--- config.mk ---
export PLATFORM = asap7
export DESIGN_NAME = chan_scan_mux
export DESIGN_NICKNAME = d
export VERILOG_FILES = /design/src/rtl/chan_scan_mux.sv
export SDC_FILE = /design/constraint.sdc
export NUM_CORES = 1
export LEC_CHECK = 0
export BUFFER_PORTS_ARGS = -buffer_cell BUFx4_ASAP7_75t_R
export CAP_MARGIN = 20
export CORE_MARGIN = 1
export CORE_UTILIZATION = 50
export CORNER = TC
export DETAILED_ROUTE_END_ITERATION = 16
export PLACE_DENSITY = 0.82
export REMOVE_ABC_BUFFERS = 1
export SETUP_SLACK_MARGIN = 5.0
export SLEW_MARGIN = 20
export SYNTH_ARGS = -nofsm -noshare
export SYNTH_HDL_FRONTEND = slang
export SYNTH_SLANG_ARGS = --single-unit
--- constraint.sdc ---
# times in ps, capacitances in fF
create_clock -name clk -period 480 [get_ports clk]
set_clock_uncertainty 15 [all_clocks]
set_input_delay 96 -clock clk [delete_from_list [all_inputs] [get_ports clk]]
set_output_delay 96 -clock clk [all_outputs]
set_load 2 [all_outputs]
--- src/rtl/chan_scan_mux.sv ---
// chan_scan_mux: N-channel, W-bit registered multiplexer.
//   mode=0 : manual select, the output follows sel_in one cycle later.
//   mode=1 : auto-scan, an internal pointer visits each enabled channel
//            and holds it for DWELL cycles.
// Optional feature macro: CHMUX_FREEZE_EN adds a 'freeze' input that holds
// all state (scan_wrap forced low) while asserted.
module chan_scan_mux #(
  parameter  int N_CH  = 4,
  parameter  int W     = 4,
  parameter  int DWELL = 4,
  localparam int SEL_W = $clog2(N_CH)
) (
  input  logic              clk,
  input  logic              rst_n,
  input  logic              mode,
  input  logic [SEL_W-1:0]  sel_in,
  input  logic [N_CH-1:0]   ch_en,
  input  logic [N_CH*W-1:0] in_bus,
  output logic [W-1:0]      out_data,
  output logic [SEL_W-1:0]  out_sel,
  output logic              out_valid,
  output logic              scan_wrap
`ifdef CHMUX_FREEZE_EN
  ,
  input  logic              freeze
`endif
);

  localparam int               CNT_W    = $clog2(DWELL + 1);
  localparam logic [SEL_W-1:0] LAST_IDX = SEL_W'(N_CH - 1);
  localparam logic [CNT_W-1:0] CNT_LAST = CNT_W'(DWELL - 1);

  logic hold;
`ifdef CHMUX_FREEZE_EN
  assign hold = freeze;
`else
  assign hold = 1'b0;
`endif

  logic [SEL_W-1:0] ptr_q, ptr_d;
  logic [CNT_W-1:0] cnt_q, cnt_d;
  logic [W-1:0]     out_data_q, out_data_d;
  logic [SEL_W-1:0] out_sel_q, out_sel_d;
  logic             out_valid_q, out_valid_d;
  logic             scan_wrap_q, scan_wrap_d;

  // Channel lookups; an index beyond N_CH-1 matches nothing and reads as
  // "not a legal channel".
  logic             sel_ok, sel_en, ptr_ok, ptr_en;
  logic [W-1:0]     sel_data, ptr_data;
  logic [SEL_W-1:0] next_ptr, cand;
  logic             found;

  function automatic logic en_at(input logic [N_CH-1:0] en, input logic [SEL_W-1:0] idx);
    logic r;
    r = 1'b0;
    for (int k = 0; k < N_CH; k++) begin
      if (idx == SEL_W'(k)) r = en[k];
    end
    return r;
  endfunction

  // Decode the manual select and the scan pointer into data/enable.
  always_comb begin
    // NOTE: every variable gets a default before any branch so no latch is inferred.
    sel_ok   = 1'b0;
    sel_en   = 1'b0;
    sel_data = '0;
    ptr_ok   = 1'b0;
    ptr_en   = 1'b0;
    ptr_data = '0;
    for (int k = 0; k < N_CH; k++) begin
      if (sel_in == SEL_W'(k)) begin
        sel_ok   = 1'b1;
        sel_en   = ch_en[k];
        sel_data = in_bus[k*W +: W];
      end
      if (ptr_q == SEL_W'(k)) begin
        ptr_ok   = 1'b1;
        ptr_en   = ch_en[k];
        ptr_data = in_bus[k*W +: W];
      end
    end
  end

  // Next enabled channel strictly above the pointer, wrapping explicitly at
  // N_CH-1 so non-power-of-2 channel counts never visit a phantom index.
  // A lone enabled channel finds itself after a full lap.
  always_comb begin
    next_ptr = ptr_q;
    found    = 1'b0;
    cand     = ptr_q;
    for (int i = 0; i < N_CH; i++) begin
      cand = (cand >= LAST_IDX) ? '0 : cand + 1'b1;
      if (!found && en_at(ch_en, cand)) begin
        next_ptr = cand;
        found    = 1'b1;
      end
    end
  end

  // Next-state logic for pointer, dwell counter and registered outputs.
  always_comb begin
    ptr_d       = ptr_q;
    cnt_d       = cnt_q;
    out_data_d  = out_data_q;
    out_sel_d   = out_sel_q;
    out_valid_d = out_valid_q;
    scan_wrap_d = 1'b0;
    if (!hold) begin
      if (!mode) begin
        // Manual: the counter idles at zero so auto mode starts a fresh dwell.
        ptr_d       = sel_in;
        cnt_d       = '0;
        out_sel_d   = sel_in;
        out_valid_d = sel_ok & sel_en;
        if (sel_ok) out_data_d = sel_data;
      end else begin
        out_sel_d   = ptr_q;
        out_valid_d = ptr_ok & ptr_en;
        if (ptr_ok) out_data_d = ptr_data;
        // With nothing enabled the scan parks: pointer and counter hold.
        if (|ch_en) begin
          if (cnt_q == CNT_LAST) begin
            cnt_d       = '0;
            ptr_d       = next_ptr;
            scan_wrap_d = (next_ptr <= ptr_q);
          end else begin
            cnt_d = cnt_q + 1'b1;
          end
        end
      end
    end
  end

  // State registers; reset clears everything regardless of freeze.
  always_ff @(posedge clk or negedge rst_n) begin
    // NOTE: sequential state uses non-blocking assignment so all flops update together.
    if (!rst_n) begin
      ptr_q       <= '0;
      cnt_q       <= '0;
      out_data_q  <= '0;
      out_sel_q   <= '0;
      out_valid_q <= 1'b0;
      scan_wrap_q <= 1'b0;
    end else begin
      ptr_q       <= ptr_d;
      cnt_q       <= cnt_d;
      out_data_q  <= out_data_d;
      out_sel_q   <= out_sel_d;
      out_valid_q <= out_valid_d;
      scan_wrap_q <= scan_wrap_d;
    end
  end

  assign out_data  = out_data_q;
  assign out_sel   = out_sel_q;
  assign out_valid = out_valid_q;
  assign scan_wrap = scan_wrap_q;

endmodule

==> impl_metrics.json, run 1 <==
{
  "status": "complete, no violations",
  "synthTopCellsByArea": "DFFASRHQNx1, OA211x2, AO21x1, INVx1, AND2x2",
  "placed_cell_area_um2": 20.1,
  "row_count": 20,
  "period_minus_slack_ps": 304,
  "syn_area_um2": 16.0,
  "post-synth-top-count-cell": "INVx1",
  "track_usage_pct": 6.77,
  "ant_nets": 0,
  "route.detailed.drc": 0,
  "grt_pass1_vias": 1257,
  "cts_tree": "done",
  "worst_pin_slew_ps": 169,
  "worstPathArrival_ps": 315,
  "drive_gt1_share_pct": 47.7,
  "crit_required_ps": 491,
  "cts.hold.buffers_added": 0,
  "synth-seq-area-share_pct": 30.8,
  "vdd.ir_drop.worst_uv": 2460,
  "clkTransAtPathRegs_ps": 22,
  "maxSlewHeadroom_pct": 47.3,
  "design_area_um2": 20.4,
  "fill_cells": 188,
  "startpoint_type": "flip-flop",
  "finalMaxSlewViolations": 0,
  "die_width_um": 7.66,
  "async_reset_ff_share_pct": 100,
  "utilization_pct": 67.3,
  "worstSetupPathType": "flip-flop to flip-flop",
  "synth_commonest_cells": "INVx1, OA211x2, AO21x1, DFFASRHQNx1, AND2x2",
  "comb_power_share_pct": 44.0,
  "place_hpwl_um": 252,
  "grtUsagem2_pct": 15.3,
  "worstPathCellList": "INVx5 > OR4x1 > AND4x2 > AND2x2 > AO221x2",
  "clk_path_buf_depth": 2,
  "synth_top_area_share_pct": 30.8,
  "cts_buffers": 3,
  "power_leakage_nw": 14.8,
  "diodes": 0,
  "synth_warnings": 1,
  "worstHoldPathType": "input port to asynchronous set/reset pin",
  "clockRootBuffer": "BUFx2",
  "viasPerCell": 5.93,
  "cts_resized": 0,
  "dpl_worst_slack_ps": 175,
  "grt_max_degree": 20,
  "rsz0062_at_grt": "false",
  "drtIter0Drc": 24,
  "dp.cells": 212,
  "syn_area_per_cell_um2": 0.118,
  "synth_ff_type": "DFFASRHQNx1",
  "setup_slack_ps": 176,
  "grt_busiest_layer": "M2",
  "hold_viol_final": 0,
  "postCtsSetupBuffers": 0,
  "htree_levels": 1,
  "syn_inst": 136,
  "wl_per_cell_um": 1.42,
  "fin_cells": 216,
  "yosys.area.top_type": "DFFASRHQNx1",
  "p_switching_mw": 0.0298,
  "start_util_pct": 52.8,
  "power.share.switching_pct": 33.2,
  "power.internal_mw": 0.0600,
  "cp-end-kind": "flip-flop",
  "wirelength_um": 307,
  "clk_latency_ps": 41,
  "ys_ff_latch": 13,
  "p_seq_share_pct": 36.1,
  "total_power_mw": 0.0898,
  "power.density_mw_per_mm2": 4400,
  "use_m3_pct": 13.2,
  "clock_power_share_pct": 20.0,
  "grtUsagem4_pct": 1.34,
  "fin_hold_ws_ps": 38.1,
  "post-route-period-util_pct": 63.4,
  "gp_congestion": 0.483,
  "ios": 33,
  "multi_input_area_um2": 8.98,
  "clock-sinks": 13,
  "dieArea_um2": 58.6,
  "critPathTopFamily": "flip-flops",
  "seq_area_um2": 4.93,
  "critPathSlowestCell": "DFFASRHQNx1",
  "fmax_mhz": 3290,
  "worstPathMaxFanout": 19,
  "fp.dieH_um": 7.66,
  "crit_buf_inv": 1,
  "tns_ps": 0,
  "fin_nets": 202,
  "cp_slowest_stage_delay_ps": 125,
  "cap_violations": 0,
  "ys_types": 29,
  "coreArea_um2": 30.3,
  "setup_violations": 0,
  "io_buffer_count": 32,
  "syn2layout_area_growth_pct": 27.4,
  "overflow": 0,
  "vias": 1280,
  "firstDrtPassIters": 3,
  "grt_pass1_wl_um": 531
}
power by group through the flow:
stage / clock [mW] / combinational (mW) / sequential, mW
CTS: 0.0183 / 0.0396 / 0.0324
global placement: 0 / 0.0392 / 0.0330
floorplan: 0 / 0.0255 / 0.0325
global route: 0.0191 / 0.0414 / 0.0327
finish: 0.0180 / 0.0395 / 0.0324
detailed placement: 0 / 0.0396 / 0.0332
per-layer routing:
layer | part of all wire [%] | wire [um]
M5 | 5.2 | 16
M6 | 0 | 0
M2 | 36 | 110
M3 | 48 | 148
M7 | 0 | 0
M4 | 10 | 32
sequential cells by signal, summed over array words and instances, names as in the netlist:
signal and flops:
scan_wrap 1, out_valid 1, ptr_q 2, cnt_q 3, out_data 4, out_sel 2
area by class of cell:
class,instances,area share [%]
multi-input cells,88,44.0
flip-flops and latches,13,24.2
repair buffers,32,16.0
inverters,26,5.86
well taps,40,5.72
tie cells,13,2.79
clock buffers,4,1.43
worst paths after layout:
check	startpoint	to	slack, ps	cells after the start
max	ptr_q[0]$_DFFE_PN0P_	ptr_q[0]$_DFFE_PN0P_	176	5
min	rst_n	scan_wrap$_DFF_PN0_	38	1
max reg2reg	ptr_q[0]$_DFFE_PN0P_	ptr_q[0]$_DFFE_PN0P_	176	5
min reg2reg	cnt_q[1]$_DFFE_PN0P_	cnt_q[1]$_DFFE_PN0P_	68	2
max in group asynchronous	rst_n	cnt_q[2]$_DFFE_PN0P_	396	1
min in group clk	cnt_q[1]$_DFFE_PN0P_	cnt_q[1]$_DFFE_PN0P_	68	2
kinds of logic (layout without fill, tap and decap cells):
family                    after synthesis  after routing  share of synthesized area [%]
other                                   1             13                          0.273
and+or+nand+nor                        41             41                           23.4
buffers and inverters                  34             62                           12.8
xor gates and xnor gates                2              2                           2.00
AOI/OAI and AO/OA                      45             45                           30.7
DFF                                    13             13                           30.8
cell usage in the layout (no fill, tap or decap), types with 4 or more instances in the layout:
cell type,n
BUFx4,32
INVx1,25
OA211x2,17
AO21x1,14
DFFASRHQNx1,13
TIEHIx1,13
AND2x2,11
NAND2x1,8
OR3x1,5
OA21x2,5
OR2x2,5
OR4x1,4
BUFx2,4
Note: power is estimated with default switching activity, not from simulation.
==> run 2, diff against run 1 <==
--- a/config.mk
+++ b/config.mk
@@ -5,10 +5,11 @@
 export SDC_FILE = /design/constraint.sdc
 export NUM_CORES = 1
 export LEC_CHECK = 0
+export ABC_AREA = 1
 export BUFFER_PORTS_ARGS = -buffer_cell BUFx4_ASAP7_75t_R
 export CAP_MARGIN = 20
 export CORE_MARGIN = 1
-export CORE_UTILIZATION = 50
+export CORE_UTILIZATION = 48
 export CORNER = TC
 export DETAILED_ROUTE_END_ITERATION = 16
 export PLACE_DENSITY = 0.82
==> constraint.sdc (replaced) <==
# times in ps, capacitances in fF
create_clock -name clk -period 274 [get_ports clk]
set_clock_uncertainty 15 [all_clocks]
set_input_delay 54.8 -clock clk [delete_from_list [all_inputs] [get_ports clk]]
set_output_delay 54.8 -clock clk [all_outputs]
set_load 2 [all_outputs]
==> run 2 against run 1 <==
Maximum frequency rose by 11%. Critical path depth grew 3. Final area grew 12%. Non-clock buffer count up 17. First-iteration DRC count decreased by 42%. Global-route usage up 0.78 points. Highest routed layer unchanged.
==> impl_metrics.json, run 2 <==
{
  "status": "complete, no violations",
  "grt_max_degree": 14,
  "synth_top_area_share_pct": 30.0,
  "dieArea_um2": 61.6,
  "place_hpwl_um": 304,
  "worstPathArrival_ps": 284,
  "ios": 33,
  "clock-sinks": 13,
  "synth-seq-area-share_pct": 30.0,
  "maxSlewHeadroom_pct": 76.1,
  "fp.dieH_um": 7.85,
  "wl_m3_um": 183,
  "drive_gt1_share_pct": 36.5,
  "seq_area_um2": 4.93,
  "wl_per_cell_um": 1.43,
  "coreArea_um2": 32.8,
  "post-route-period-util_pct": 99.8,
  "worstSetupPathType": "flip-flop to flip-flop",
  "synthTopCellsByArea": "DFFASRHQNx1, NOR2x1, AO21x1, AO22x1, OA21x2",
  "clk_path_buf_depth": 2,
  "track_usage_pct": 7.54,
  "syn_area_um2": 16.4,
  "top_layer_used": "M5",
  "utilization_pct": 69.9,
  "worstPathMaxFanout": 10,
  "startpoint_type": "flip-flop",
  "worstHoldPathType": "input port to asynchronous set/reset pin",
  "ys_types": 25,
  "multi_input_area_um2": 10.0,
  "htree_levels": 1,
  "power_leakage_nw": 16.4,
  "ys_ff_latch": 13,
  "post-synth-top-count-cell": "INVx1",
  "rsz0062_at_grt": "true",
  "cts_tree": "done",
  "firstDrtPassIters": 2,
  "viasPerCell": 5.93,
  "worst_pin_slew_ps": 76.4,
  "vdd.ir_drop.worst_uv": 5330,
  "dp.cells": 233,
  "clkTransAtPathRegs_ps": 23,
  "fin_cells": 242,
  "clk_latency_ps": 41,
  "route.detailed.drc": 0,
  "async_reset_ff_share_pct": 100,
  "crit_required_ps": 285,
  "final_common_cell": "BUFx4",
  "gp_congestion": 0.474,
  "synth_ff_type": "DFFASRHQNx1",
  "vias": 1435,
  "ant_nets": 0,
  "synth_commonest_cells": "INVx1, NOR2x1, AO21x1, DFFASRHQNx1, OA21x2",
  "drtIter0Drc": 14,
  "setup_violations": 0,
  "clockRootBuffer": "BUFx2",
  "cts_buffers": 3,
  "fin_hold_ws_ps": 11.8,
  "wl_m2_um": 106,
  "overflow": 0,
  "grt_pass1_vias": 1423,
  "grt_pass1_wl_um": 600,
  "syn_inst": 139,
  "period_minus_slack_ps": 273,
  "syn2layout_area_growth_pct": 39.3,
  "diodes": 0,
  "hold_viol_final": 0,
  "fmax_mhz": 3660,
  "design_area_um2": 22.9,
  "die_width_um": 7.85,
  "cap_violations": 0,
  "cts_resized": 0,
  "start_util_pct": 50.2,
  "yosys.area.top_type": "DFFASRHQNx1",
  "power.density_mw_per_mm2": 8380,
  "cp-end-kind": "flip-flop",
  "synth_warnings": 1,
  "wl_m4_um": 32,
  "wirelength_um": 346,
  "fill_cells": 181,
  "row_count": 21,
  "total_power_mw": 0.192,
  "finalMaxSlewViolations": 0,
  "io_buffer_count": 32,
  "largest_reg_flops": 4,
  "placed_cell_area_um2": 22.1,
  "final_cell_mix": "BUFx4, INVx1, NOR2x1",
  "fin_nets": 226,
  "syn_area_per_cell_um2": 0.118
}
## run 2: cell types whose count changed after synthesis, sizes merged, moves of 4 or more
cell / delta
NOR2: +17
OA211: -17
AO22: +9
OAI21: +6
AND2: -5
OA21: +5
BUF: -4
OR2: -4
OR4: -4
## run 2: critical path, stage by stage (launching register included)
cell         delay [ps]
DFFASRHQNx1          69
BUFx6f               30
NOR2x1               17
BUFx3                20
NOR2x1                8
OA21x2               31
AO21x1               27
XOR2x2               28
AOI21x1              12
## run 2: where the power goes
group,switching (mW),total [mW],leakage (nW),internal [mW]
sequential,0.00268,0.0524,2.17,0.0497
clock,0.0168,0.0316,0.273,0.0148
combinational,0.0519,0.108,14.0,0.0558
total,0.0714,0.192,16.4,0.120
## run 2: repair_timing
item,4_1_cts,5_1_grt
pin swaps,1,1
setup endpoints to repair,4,2
setup buffers,3,1
hold endpoints to repair,13,0
hold buffers,1,0
## run 2: final cells by class
cell class              count  area share, %
multi-input cells          98           43.7
flip-flops and latches     13           21.5
repair buffers             49           21.2
well taps                  42           5.35
inverters                  23           4.46
tie cells                  13           2.48
clock buffers               4           1.27
## run 2: logic make-up after synthesis
family / synth area share, %
other: 0.266
buffers and inverters: 8.87
DFF: 30.0
and+or+nand+nor: 25.9
xor gates and xnor gates: 0.976
AOI/OAI and AO/OA: 34.0
## run 2: metrics by stage
step                      TNS [ps]  setup WS, ps
after global placement       -1.40        -0.902
after detailed placement     -11.5         -7.36
after CTS                    -2.34         -2.34
after floorplan               -192         -58.0
after global routing         -14.6         -7.91
final                            0         0.600
## run 2: path summary, 6_finish.rpt
check / from / cells after the start / slack, ps / end
min in group clk: sel_in[1] / 3 / 35 / ptr_q[1]$_DFFE_PN0P_
max in group asynchronous: rst_n / 2 / 215 / out_data[1]$_DFF_PN0_
setup / recovery: ptr_q[0]$_DFFE_PN0P_ / 8 / 0.6 / ptr_q[0]$_DFFE_PN0P_
setup reg to reg: ptr_q[0]$_DFFE_PN0P_ / 8 / 0.6 / ptr_q[0]$_DFFE_PN0P_
hold / removal: rst_n / 2 / 12 / cnt_q[1]$_DFFE_PN0P_
hold reg to reg: cnt_q[2]$_DFFE_PN0P_ / 1 / 44 / cnt_q[2]$_DFFE_PN0P_
## run 2: per-layer routing
metal / global-route usage (%) / vias up
M7: 0 / -
M2: 16.1 / 738
M5: 2.95 / 0
M6: 0 / 0
M3: 16.3 / 94
M4: 1.25 / 24
M1: - / 579
==> run 3, diff against run 2 <==
==> constraint.sdc (replaced) <==
# times in ps, capacitances in fF
create_clock -name clk -period 225 [get_ports clk]
set_clock_uncertainty 15 [all_clocks]
set_input_delay 45 -clock clk [delete_from_list [all_inputs] [get_ports clk]]
set_output_delay 45 -clock clk [all_outputs]
set_load 2 [all_outputs]
==> run 3 against run 2 <==
The run now ends with setup timing unresolved. Count of clock-buffer cells in the layout is the same. Sequential cell count stayed put. Die area did not move. Total power rose by 25%. Final cell count grew 5.4%. Via count grew 1.9%. Register-to-register slack got worse by 46 ps. First-iteration DRC count rose to 2.6 times the previous value. Combinational power is 27% higher. Final area rose by 5.6%. Maximum frequency grew 1.2%.
==> impl_metrics.json, run 3 (synthesis results as in run 2) <==
{
  "fp.dieH_um": 7.85,
  "cp_slowest_stage_delay_ps": 68,
  "cts_buffers": 3,
  "fmax_mhz": 3700,
  "crit_buf_inv": 2,
  "grt_max_degree": 14,
  "final_cell_mix": "BUFx4, BUFx3, INVx1",
  "post-route-period-util_pct": 120,
  "wl_m3_um": 178,
  "clockRootBuffer": "BUFx2",
  "fin_nets": 239,
  "route.detailed.drc": 0,
  "crit_required_ps": 235,
  "hold_viol_final": 0,
  "clock-sinks": 13,
  "largest_reg_flops": 4,
  "critPathTopFamily": "compound AO/OA/AOI/OAI gates",
  "final_common_cell": "BUFx4",
  "maxSlewHeadroom_pct": 82.4,
  "worst_pin_slew_ps": 56.4,
  "cap_violations": 0,
  "ios": 33,
  "tns_ps": -222,
  "status": "complete, but fails checks",
  "fin_cells": 255,
  "critPathSlowestCell": "DFFASRHQNx1",
  "track_usage_pct": 7.27,
  "die_width_um": 7.85,
  "clk_latency_ps": 40,
  "clk_path_buf_depth": 2,
  "cp-end-kind": "flip-flop",
  "coreArea_um2": 32.8,
  "crit_top_cell": "OAI21x1",
  "worstSetupPathType": "flip-flop to flip-flop",
  "row_count": 21,
  "worstPathMaxFanout": 10,
  "dp.cells": 249,
  "finalMaxSlewViolations": 0,
  "rsz0062_at_grt": "true",
  "vdd.ir_drop.worst_uv": 7070,
  "clkTransAtPathRegs_ps": 22,
  "worstHoldPathType": "input port to asynchronous set/reset pin",
  "start_util_pct": 50.2,
  "ant_nets": 0,
  "setup_violations": 8,
  "htree_levels": 1,
  "violations": "setup timing",
  "wirelength_um": 339,
  "gp_congestion": 0.461,
  "power_leakage_nw": 18.3,
  "vias": 1462,
  "viasPerCell": 5.73,
  "io_buffer_count": 32,
  "setup_slack_ps": -45.1,
  "firstDrtPassIters": 3,
  "grt_pass1_wl_um": 579,
  "diodes": 0,
  "wl_m2_um": 113,
  "drive_gt1_share_pct": 40.8,
  "period_minus_slack_ps": 270,
  "worstPathCellList": "BUFx6f > NOR2x1 > OAI21x1 > OAI21x1 > INVx2 > AO21x1 > XOR2x2 > AOI21x1",
  "power.density_mw_per_mm2": 9880,
  "drtIter0Drc": 36,
  "grt_pass1_vias": 1474,
  "wl_per_cell_um": 1.33,
  "wl_m4_um": 26,
  "dieArea_um2": 61.6,
  "overflow": 0,
  "worstPathArrival_ps": 280,
  "startpoint_type": "flip-flop",
  "syn2layout_area_growth_pct": 47.1,
  "place_hpwl_um": 300,
  "cts_tree": "done",
  "reg2reg_slack_ps": -45
}
-- run 3: cell types whose count changed in the layout (fill, tap and decap cells not counted), sizes merged --
cell  before  now
BUF       53   66
-- run 3: final cells by class --
type | count | area [um2]
multi-input combinational | 98 | 10.0
fill | 184 | 8.59
timing repair buffer | 62 | 6.11
sequential | 13 | 4.93
tap | 42 | 1.22
inverter | 23 | 1.05
tie | 13 | 0.569
clock buffer | 4 | 0.292
-- run 3: where the power goes --
part	switching [mW]	leakage (nW)	total (mW)	internal, mW
clock	0.0198	0.273	0.0378	0.0180
sequential	0.00301	2.17	0.0636	0.0606
combinational	0.0638	15.8	0.137	0.0736
-- run 3: final timing paths --
path	startpoint	endpoint	depth (start not counted)
min reg2reg	cnt_q[2]$_DFFE_PN0P_	cnt_q[2]$_DFFE_PN0P_	1
max reg2reg	ptr_q[0]$_DFFE_PN0P_	ptr_q[0]$_DFFE_PN0P_	8
max	ptr_q[0]$_DFFE_PN0P_	ptr_q[0]$_DFFE_PN0P_	8
min	rst_n	out_sel[0]$_DFF_PN0_	2
min in group clk	sel_in[1]	ptr_q[1]$_DFFE_PN0P_	3
max in group asynchronous	rst_n	out_data[0]$_DFF_PN0_	2
-- run 3: timing repair --
item | in CTS | in global routing
hold buffers | 1 | 0
resized for setup | 2 | 0
setup buffers | 0 | 1
hold endpoints to repair | 13 | 0
endpoints found under the setup margin | 8 | 8
-- run 3: layer usage --
metal	share of wire [%]	GRT usage (%)
M2	33	14.7
M3	53	16.5
M4	7.7	1.25
M5	5.9	2.81
M6	0	0
M7	0	0
-- run 3: through the flow --
step,utilization (%),hold WS (ps),total power [mW],instance area (um2),worst slack [ps]
2_1_floorplan,-,8.84,0.146,16.5,-107
3_3_place_gp,72.3,35.1,0.199,23.7,-42.0
3_5_place_dp,72.3,35.3,0.201,23.7,-47.4
4_1_cts,73.5,2.75,0.239,24.1,-44.4
5_1_grt,73.8,2.56,0.248,24.2,-58.5
6_report,73.8,3.27,0.239,24.2,-45.1
